**config.mk**
```make
export PLATFORM = ihp-sg13g2
export DESIGN_NAME = behavioural_flat
export DESIGN_NICKNAME = d
export VERILOG_FILES = /design/src/rtl/behavioural_if.sv /design/src/rtl/behavioural.sv /design/src/flat_wrapper.sv
export SDC_FILE = /design/constraint.sdc
export NUM_CORES = 1
export LEC_CHECK = 0
export BUFFER_PORTS_ARGS = -buffer_cell sg13g2_buf_2
export CAP_MARGIN = 20
export CORE_AREA = 30 30 93 96
export DETAILED_ROUTE_END_ITERATION = 10
export DIE_AREA = 0 0 123 126
export GPL_ROUTABILITY_DRIVEN = 0
export PLACE_DENSITY = 0.47
export SLEW_MARGIN = 20
export SYNTH_ARGS = -nofsm -noshare
export SYNTH_HDL_FRONTEND = slang
export SYNTH_SLANG_ARGS = --single-unit
```
**constraint.sdc**
```tcl
create_clock -name clk -period 0.8 [get_ports clk]
set_input_delay 0.16 -clock clk [delete_from_list [all_inputs] [get_ports clk]]
set_output_delay 0.16 -clock clk [all_outputs]
set_load 0.02 [all_outputs]
```
**src/rtl/behavioural_if.sv**
```systemverilog
// behavioural_if: operand/result bundle for the behavioural gate unit.
//   master : drives a, b, in_valid; observes the eight gate results,
//            out_valid and (when BEHAVIOURAL_COVERAGE_EN is defined) the
//            coverage outputs seen_mask, all_seen, vec_count.
//   slave  : the gate unit itself (mirror directions).
// Optional feature macro: BEHAVIOURAL_COVERAGE_EN.
interface behavioural_if;
    logic       a;
    logic       b;
    logic       in_valid;
    logic       c_nota;
    logic       c_notb;
    logic       c_and;
    logic       c_or;
    logic       c_xor;
    logic       c_nand;
    logic       c_nor;
    logic       c_xnor;
    logic       out_valid;
`ifdef BEHAVIOURAL_COVERAGE_EN
    logic [3:0] seen_mask;
    logic       all_seen;
    logic [7:0] vec_count;
`endif

    modport master (
        output a, output b, output in_valid,
        input  c_nota, input c_notb, input c_and, input c_or,
        input  c_xor, input c_nand, input c_nor, input c_xnor,
        input  out_valid
`ifdef BEHAVIOURAL_COVERAGE_EN
        , input seen_mask, input all_seen, input vec_count
`endif
    );

    modport slave (
        input  a, input b, input in_valid,
        output c_nota, output c_notb, output c_and, output c_or,
        output c_xor, output c_nand, output c_nor, output c_xnor,
        output out_valid
`ifdef BEHAVIOURAL_COVERAGE_EN
        , output seen_mask, output all_seen, output vec_count
`endif
    );
endinterface

```
**src/rtl/behavioural.sv**
```systemverilog
// behavioural: registered two-input gate unit.
// Evaluates NOT-A, NOT-B, AND, OR, XOR, NAND, NOR, XNOR of bus.a/bus.b and
// registers them on each rising clk where bus.in_valid is high; results hold
// otherwise. bus.out_valid is in_valid delayed by one clock.
// Ports:
//   clk  - system clock, rising edge
//   rst  - synchronous active-high reset; clears every output to 0
//   bus  - behavioural_if.slave (operands, strobe, results, coverage)
// Optional feature: define BEHAVIOURAL_COVERAGE_EN to build the truth-table
// coverage monitor (seen_mask, all_seen, saturating vec_count).
module behavioural (
    input  logic           clk,
    input  logic           rst,
    behavioural_if.slave   bus
);

    logic c_nota_d,    c_nota_q;
    logic c_notb_d,    c_notb_q;
    logic c_and_d,     c_and_q;
    logic c_or_d,      c_or_q;
    logic c_xor_d,     c_xor_q;
    logic c_nand_d,    c_nand_q;
    logic c_nor_d,     c_nor_q;
    logic c_xnor_d,    c_xnor_q;
    logic out_valid_d, out_valid_q;

    // Next-state for gate results: load on valid, otherwise hold. Operands
    // are only looked at under in_valid so junk on a/b while idle is ignored.
    always_comb begin
        c_nota_d    = c_nota_q;
        c_notb_d    = c_notb_q;
        c_and_d     = c_and_q;
        c_or_d      = c_or_q;
        c_xor_d     = c_xor_q;
        c_nand_d    = c_nand_q;
        c_nor_d     = c_nor_q;
        c_xnor_d    = c_xnor_q;
        out_valid_d = 1'b0;
        if (bus.in_valid) begin
            c_nota_d    = ~bus.a;
            c_notb_d    = ~bus.b;
            c_and_d     = bus.a & bus.b;
            c_or_d      = bus.a | bus.b;
            c_xor_d     = bus.a ^ bus.b;
            c_nand_d    = ~(bus.a & bus.b);
            c_nor_d     = ~(bus.a | bus.b);
            c_xnor_d    = ~(bus.a ^ bus.b);
            out_valid_d = 1'b1;
        end else begin
            out_valid_d = 1'b0;
        end
    end

    // Gate result registers; reset forces all to 0 (including the inverted
    // outputs) and wins over a coincident valid sample.
    always_ff @(posedge clk) begin
        if (rst) begin
            c_nota_q    <= 1'b0;
            c_notb_q    <= 1'b0;
            c_and_q     <= 1'b0;
            c_or_q      <= 1'b0;
            c_xor_q     <= 1'b0;
            c_nand_q    <= 1'b0;
            c_nor_q     <= 1'b0;
            c_xnor_q    <= 1'b0;
            out_valid_q <= 1'b0;
        end else begin
            c_nota_q    <= c_nota_d;
            c_notb_q    <= c_notb_d;
            c_and_q     <= c_and_d;
            c_or_q      <= c_or_d;
            c_xor_q     <= c_xor_d;
            c_nand_q    <= c_nand_d;
            c_nor_q     <= c_nor_d;
            c_xnor_q    <= c_xnor_d;
            out_valid_q <= out_valid_d;
        end
    end

    assign bus.c_nota    = c_nota_q;
    assign bus.c_notb    = c_notb_q;
    assign bus.c_and     = c_and_q;
    assign bus.c_or      = c_or_q;
    assign bus.c_xor     = c_xor_q;
    assign bus.c_nand    = c_nand_q;
    assign bus.c_nor     = c_nor_q;
    assign bus.c_xnor    = c_xnor_q;
    assign bus.out_valid = out_valid_q;

`ifdef BEHAVIOURAL_COVERAGE_EN
    logic [3:0] seen_mask_d, seen_mask_q;
    logic [7:0] vec_count_d, vec_count_q;

    // Coverage next-state: mark the {a,b} combination and count accepted
    // vectors, saturating at 255 while the mask keeps updating.
    always_comb begin
        seen_mask_d = seen_mask_q;
        vec_count_d = vec_count_q;
        if (bus.in_valid) begin
            seen_mask_d = seen_mask_q | (4'b0001 << {bus.a, bus.b});
            if (vec_count_q != 8'hFF) begin
                vec_count_d = vec_count_q + 8'd1;
            end else begin
                vec_count_d = vec_count_q;
            end
        end else begin
            seen_mask_d = seen_mask_q;
            vec_count_d = vec_count_q;
        end
    end

    // Coverage registers, cleared by reset.
    always_ff @(posedge clk) begin
        if (rst) begin
            seen_mask_q <= 4'b0000;
            vec_count_q <= 8'd0;
        end else begin
            seen_mask_q <= seen_mask_d;
            vec_count_q <= vec_count_d;
        end
    end

    assign bus.seen_mask = seen_mask_q;
    assign bus.all_seen  = &seen_mask_q;
    assign bus.vec_count = vec_count_q;
`endif

endmodule

```
**src/flat_wrapper.sv**
```systemverilog
// flat-port wrapper written by rule: the top's interface ports become plain ports
module behavioural_flat 
  (clk, rst, bus_a, bus_b, bus_in_valid, bus_c_nota, bus_c_notb, bus_c_and, bus_c_or, bus_c_xor, bus_c_nand, bus_c_nor, bus_c_xnor, bus_out_valid);
  behavioural_if bus_i ();
  input  logic clk;
  input  logic rst;
  input wire logic [$bits(bus_i.a)-1:0] bus_a;
  input wire logic [$bits(bus_i.b)-1:0] bus_b;
  input wire logic [$bits(bus_i.in_valid)-1:0] bus_in_valid;
  output wire logic [$bits(bus_i.c_nota)-1:0] bus_c_nota;
  output wire logic [$bits(bus_i.c_notb)-1:0] bus_c_notb;
  output wire logic [$bits(bus_i.c_and)-1:0] bus_c_and;
  output wire logic [$bits(bus_i.c_or)-1:0] bus_c_or;
  output wire logic [$bits(bus_i.c_xor)-1:0] bus_c_xor;
  output wire logic [$bits(bus_i.c_nand)-1:0] bus_c_nand;
  output wire logic [$bits(bus_i.c_nor)-1:0] bus_c_nor;
  output wire logic [$bits(bus_i.c_xnor)-1:0] bus_c_xnor;
  output wire logic [$bits(bus_i.out_valid)-1:0] bus_out_valid;
  assign bus_i.a = bus_a;
  assign bus_i.b = bus_b;
  assign bus_i.in_valid = bus_in_valid;
  assign bus_c_nota = bus_i.c_nota;
  assign bus_c_notb = bus_i.c_notb;
  assign bus_c_and = bus_i.c_and;
  assign bus_c_or = bus_i.c_or;
  assign bus_c_xor = bus_i.c_xor;
  assign bus_c_nand = bus_i.c_nand;
  assign bus_c_nor = bus_i.c_nor;
  assign bus_c_xnor = bus_i.c_xnor;
  assign bus_out_valid = bus_i.out_valid;
  behavioural u_core (.clk(clk), .rst(rst), .bus(bus_i));
endmodule
```
Word-level counts from Yosys, hierarchy flattened:

Cells that the tools add are included.

* register bits after elaboration: 9
* input bits: 5

* bitwise gates (word level): 8
* mux-type cells: 1

Operators with widths (count)
* $not A1 Y1: 5
* $and A1 B1 Y1: 1
* $mux W1: 1
* $or A1 B1 Y1: 1
* $xor A1 B1 Y1: 1

Longest topological paths before layout:

Gate-level depths: netlist of run 1.

* depth after elaboration: 2
* gate-level depth with buffers: 4
* mapped depth without buffers: 3

Worst setup path before layout of run 1:

OpenSTA, ideal clock, no wires.

* path kind: in2reg
* from: input port bus_in_valid
* to: register u_core.c_or_q (netlist: u_core.bus.c_or)
* required time: 0.681 ns
* cell stages on the path: 4
* arrival time: 0.454 ns
* library setup time: 0.119 ns
* setup slack: 0.227 ns
* cells stage by stage: buf_16 inv_8 or3_1 nor2b_1

RTL lines
* from (decl): line flat_wrapper.sv:9 `input wire logic [$bits(bus_i.in_valid)-1:0] bus_in_valid;`
* to (signal assigned): line behavioural.sv:71 `c_or_q <= c_or_d;`
* to (decl): line behavioural.sv:20 `logic c_or_d, c_or_q;`

Worst setup path in the final report of run 1:

* from: register u_core.c_notb_q (netlist: u_core.bus.c_notb)
* to: output port bus_c_notb

RTL lines
* from (decl): line behavioural.sv:18 `logic c_notb_d, c_notb_q;`
* from (signal assigned): line behavioural.sv:69 `c_notb_q <= c_notb_d;`
* to (decl): line flat_wrapper.sv:11 `output wire logic [$bits(bus_i.c_notb)-1:0] bus_c_notb;`

No word-level cell between the ends.

==> qor.txt, run 1 <==
Sequential fraction of the synthesis area -> 61.4%
Metal3 routed WL -> 627 um
Cts repair resizes -> 0
Drt pass-1 iters -> 2
Largest net degree at the start of global routing -> 8
Setup Skew -> 0 ps
Top Family by Delay on Critical Path -> flip-flops
Critical R2R Launch -> u_core.bus.c_or
Root Buffer -> buf_2
Wire per inst -> 23.3 um
Boundary Pins -> 14
Vias per inst -> 4.41
Tmin final -> 626 ps
Worst R2R Path Depth -> 2
H-tree levels -> 1
Total setup buffers inserted after CTS -> 0
FP Rows -> 17
Placed cells -> 57
Die boundary width -> 123 um
Gate Count Post-Synth -> 36
DRC Markers -> 0
Power Density -> 1010 nW/um2
Critical path buffers and inverters -> 1
DP Worst Slack -> 109 ps
Clock Tree Buf Depth -> 2
# Taps -> 0
Total power -> 0.902 mW
FILL cells -> 304
Hold Crit Endpoint -> u_core.bus.c_and
Cell leakage power -> 193 nW
Peak VDD IR -> 2.39 mV
Crit-path max cell delay -> 200 ps
Worst Setup Path Type -> register to output port
Cell Area, Placed -> 856 um2
Total track usage -> 1.35%
Final worst-path cycle share -> 78.3%
Yosys warns -> 1
DR iter-0 viols -> 8
Post-DP HPWL -> 1210 um
Initial core utilization -> 17.9%
Routed Antenna Nets -> 0
Worst slew pin tran -> 102 ps
Register clock-pin slew on the reported worst setup and hold paths -> 60 ps
Crit path capture type -> output port
Pins over their fanout limit -> 0
Die ar. -> 15500 um2
Area grow syn2layout -> 23.7%
WP data required -> 640 ps
CP arrival -> 470 ps
Final setup margin -> 174 ps
Max Slew Vio Count -> 0
Max-cap viol count -> 0
Status -> completed
Slowest-stage cell, CP -> dfrbpq_1
Vias -> 269
Cell chain of the critical path -> buf_2
Final hold vios -> 0
Critical path fanouts, max -> 2
Vias in the first global route -> 302
Hold_sp -> rst
Fin Hold WS -> 166 ps
Fin area -> 889 um2
FF+latch count, synth -> 9
Hold WC Path Type -> input port to register
Metal2 WL -> 794 um
Share of post-route cells with drive strength above 1 -> 27.9%
Cts hold-fix bufs -> 0
CTS tree -> built
RR Endpoint -> u_core.bus.c_or
Die height -> 126 um
Wire length on Metal4 -> 0 um
Synthesized area per cell -> 20.0 um2
RSZ-0062 raised after global routing -> no
Fin util -> 22.2%
Core Area -> 4010 um2
Slew margin rel. -> 95.9%
Port Buf Inserts -> 13
Post-synthesis cell type count -> 13
Netlist Area Pre-Place -> 719 um2
R2r setup slk -> 350 ps
Clock latency on the worst-skew pair -> 160 ps
Nets@finish -> 67
Setup-failing EPs final -> 0
WL final -> 1420 um
Hold depth -> 2
Post-Layout Cell Count -> 61
Startpoint types -> register
Initial antenna violation count -> 0
Ant. Diodes -> 0
Num CTS Buffers -> 3
Fmax -> 1600 MHz
Setup_tns -> 0 ps
Clock Sinks -> 9
GRT overflow -> 0
First-pass GRT wire length -> 2070 um
## state kept, by name, indices dropped and copies added, names as in the netlist
signal / count
u_core.bus.c_or: 1
u_core.bus.c_nand: 1
u_core.bus.out_valid: 1
u_core.bus.c_and: 1
u_core.bus.c_notb: 1
u_core.bus.c_nota: 1
u_core.bus.c_xor: 1
u_core.bus.c_nor: 1
u_core.bus.c_xnor: 1
## worst max-delay path by stage
stage	from	end	slack, ps	cells past startpoint
2_1_floorplan	bus_in_valid	u_core.bus.c_or	230	4
3_3_place_gp	bus_in_valid	u_core.bus.c_nor	120	4
3_5_place_dp	bus_in_valid	u_core.bus.c_nor	110	4
4_1_cts	u_core.bus.c_notb	bus_c_notb	150	1
5_1_grt	u_core.bus.c_and	bus_c_and	120	1
6_report	u_core.bus.c_notb	bus_c_notb	170	1
## metal layers
metal,global-route usage [%],share of wire [%],vias up
Metal5,0,0,-
Metal4,0,0,0
Metal3,1.91,44,0
Metal2,3.73,56,105
Metal1,-,-,164
## Yosys cell counts
library cell,number,share of area [%]
nand3_1,1,1.3
dfrbpq_1,9,61
or3_1,1,1.8
tiehi,1,1.0
xnor2_1,1,2.0
inv_8,1,2.5
a21oi_1,3,3.8
o21ai_1,5,6.3
buf_16,1,6.3
nand2_1,6,6.1
inv_1,1,0.76
nor2_1,3,3.0
nor2b_1,3,3.8
## placed cells by master (no fill, tap or decap)
cell type / instances
nor2b_1: 3
nand2_1: 6
inv_8: 1
buf_1: 1
a21oi_1: 3
xnor2_1: 1
o21ai_1: 5
nand3_1: 1
buf_2: 16
or3_1: 1
nor2_1: 3
inv_1: 2
dfrbpq_1: 9
tiehi: 9
## cell type report
class / instances / area, um2 / area share [%]
flip-flops and latches: 9 / 441 / 49.6
multi-input cells: 23 / 201 / 22.7
repair buffers: 14 / 125 / 14.1
tie cells: 9 / 65.3 / 7.35
clock buffers: 3 / 27.2 / 3.06
inverters: 2 / 23.6 / 2.65
clock inverters: 1 / 5.44 / 0.612
## report_power, final
part / switching (mW) / internal, mW
logic: 0.0512 / 0.0334
clock network: 0.0963 / 0.0782
registers: 0.00799 / 0.635
total: 0.155 / 0.747
## cell families after synthesis
| kind of cell | synth area share (%) |
|---|---|
| AO/OA/AOI/OAI | 10.1 |
| buffers and inverters | 9.60 |
| XOR/XNOR | 2.02 |
| AND/OR/NAND/NOR | 15.9 |
| flip-flops | 61.4 |
| other | 1.01 |
No activity file was read; power rests on OpenSTA's default activity.
==> run 2: changes to the inputs <==
--- a/config.mk
+++ b/config.mk
@@ -5,13 +5,14 @@
 export SDC_FILE = /design/constraint.sdc
 export NUM_CORES = 1
 export LEC_CHECK = 0
+export ABC_AREA = 1
 export BUFFER_PORTS_ARGS = -buffer_cell sg13g2_buf_2
 export CAP_MARGIN = 20
 export CORE_AREA = 30 30 93 96
 export DETAILED_ROUTE_END_ITERATION = 10
 export DIE_AREA = 0 0 123 126
 export GPL_ROUTABILITY_DRIVEN = 0
-export PLACE_DENSITY = 0.47
+export PLACE_DENSITY = 0.45
 export SLEW_MARGIN = 20
 export SYNTH_ARGS = -nofsm -noshare
 export SYNTH_HDL_FRONTEND = slang
==> qor.txt, run 2 <==
Status -> completed
Setup_tns -> 0 ps
Drt pass-1 iters -> 4
Critical path buffers and inverters -> 1
Netlist Area Pre-Place -> 673 um2
Setup-failing EPs final -> 0
Initial core utilization -> 16.8%
Post-Layout Cell Count -> 61
Most frequent cells in the layout -> buf_2, dfrbpq_1, tiehi
RSZ-0062 raised after global routing -> no
Logic pwr share -> 9.5%
Final worst-path cycle share -> 78.5%
RR Endpoint -> u_core.bus.c_nota
# Taps -> 0
First-pass GRT wire length -> 2150 um
Cell chain of the critical path -> buf_2
Final hold vios -> 0
Pins over their fanout limit -> 0
H-tree levels -> 1
Worst slew pin tran -> 89.6 ps
Final setup margin -> 172 ps
Num CTS Buffers -> 3
Routed Antenna Nets -> 0
Cts repair resizes -> 0
FP Rows -> 17
Share of post-route cells with drive strength above 1 -> 36.1%
Slew margin rel. -> 96.4%
Pint -> 0.745 mW
Max-cap viol count -> 0
Hold depth -> 2
CTS tree -> built
Power Density -> 1040 nW/um2
Slowest-stage cell, CP -> dfrbpq_1
Root Buffer -> buf_2
Crit path capture type -> output port
Die height -> 126 um
Largest net degree at the start of global routing -> 9
Ys flop type -> dfrbpq_1
Critical path fanouts, max -> 2
Cts hold-fix bufs -> 0
Yosys warns -> 1
Max Slew Vio Count -> 0
Worst R2R Path Depth -> 2
Tmin final -> 628 ps
Critical R2R Launch -> u_core.bus.c_nota
Startpoint types -> register
Die boundary width -> 123 um
Vias -> 292
WP data required -> 640 ps
Boundary Pins -> 14
DR iter-0 viols -> 9
Register clock-pin slew on the reported worst setup and hold paths -> 60 ps
Top-count cell post-synth -> dfrbpq_1
Ant. Diodes -> 0
Port Buf Inserts -> 13
Fmax -> 1590 MHz
Hold Crit Endpoint -> u_core.bus.c_xor
P_sw -> 0.167 mW
Post-synthesis cell type count -> 12
Cell leakage power -> 195 nW
R2r setup slk -> 340 ps
GRT overflow -> 0
Area grow syn2layout -> 31.0%
Yosys top cell area share -> 65.5%
Total power -> 0.913 mW
Crit-path max cell delay -> 200 ps
Sequential fraction of the synthesis area -> 65.5%
Core Area -> 4010 um2
Cell Area, Placed -> 849 um2
Synthesized area per cell -> 18.7 um2
Top post-synthesis cells by area -> dfrbpq_1, nand2_2, a21oi_1
Top Family by Delay on Critical Path -> flip-flops
Switching part of the total power -> 18.3%
Die ar. -> 15500 um2
Post-DP HPWL -> 1160 um
Fin util -> 22.0%
Clock Sinks -> 9
Hold_sp -> rst
Peak VDD IR -> 2.96 mV
Gate Count Post-Synth -> 36
Clock Tree Buf Depth -> 2
Total setup buffers inserted after CTS -> 0
DRC Markers -> 0
Fin area -> 882 um2
Clock Power Share -> 20.1%
Placed cells -> 57
WL final -> 1410 um
CP arrival -> 470 ps
Vias per inst -> 4.79
Vias in the first global route -> 329
Commonest non-fill, non-tap cell in the layout -> buf_2
Wire per inst -> 23.0 um
Nets@finish -> 67
Initial antenna violation count -> 0
Hold WC Path Type -> input port to register
Sequential Power Share -> 70.5%
Fin Hold WS -> 154 ps
FF+latch count, synth -> 9
Total track usage -> 1.41%
Yosys top cell by area -> dfrbpq_1
Worst Setup Path Type -> register to output port
DP Worst Slack -> 158 ps
Clock latency on the worst-skew pair -> 160 ps
Setup Skew -> 0 ps
run 2: worst max-delay path by stage:
stage                      startpoint                to  cells past startpoint
floorplan                       bus_a   u_core.bus.c_or                      4
global placement         bus_in_valid  u_core.bus.c_and                      5
detailed placement       bus_in_valid  u_core.bus.c_xor                      5
CTS                 u_core.bus.c_xnor        bus_c_xnor                      1
global route        u_core.bus.c_xnor        bus_c_xnor                      1
finish              u_core.bus.c_xnor        bus_c_xnor                      1
run 2: cell type report:
| cell class | count | area [um2] |
|---|---|---|
| clock buffer | 3 | 27.2 |
| fill | 298 | 3130 |
| multi-input combinational | 23 | 207 |
| tie | 9 | 65.3 |
| sequential | 9 | 441 |
| timing repair buffer | 13 | 118 |
| inverter | 3 | 18.1 |
| clock inverter | 1 | 5.44 |
run 2: metal layers:
layer / wire, um / part of all wire, % / track usage [%] / vias up
Metal1: - / - / - / 168
Metal2: 906 / 64 / 4.24 / 122
Metal3: 497 / 35 / 1.73 / 2
Metal4: 2 / 0.14 / 0 / 0
Metal5: 0 / 0 / 0 / -
run 2: cells by family after synthesis:
family / Yosys count / share of synthesized area [%]
AND/OR/NAND/NOR: 14 / 17.8
AO/OA/AOI/OAI: 9 / 12.9
flip-flops: 9 / 65.5
buffers and inverters: 3 / 2.70
other: 1 / 1.08
run 2: power by group through the flow:
| stage | Combinational (mW) | Clock [mW] | Sequential, mW |
|---|---|---|---|
| floorplan | 0.0298 | 0 | 0.668 |
| global placement | 0.0893 | 0 | 0.654 |
| detailed placement | 0.0886 | 0 | 0.654 |
| CTS | 0.0891 | 0.191 | 0.643 |
| global route | 0.0977 | 0.210 | 0.645 |
| finish | 0.0864 | 0.183 | 0.643 |
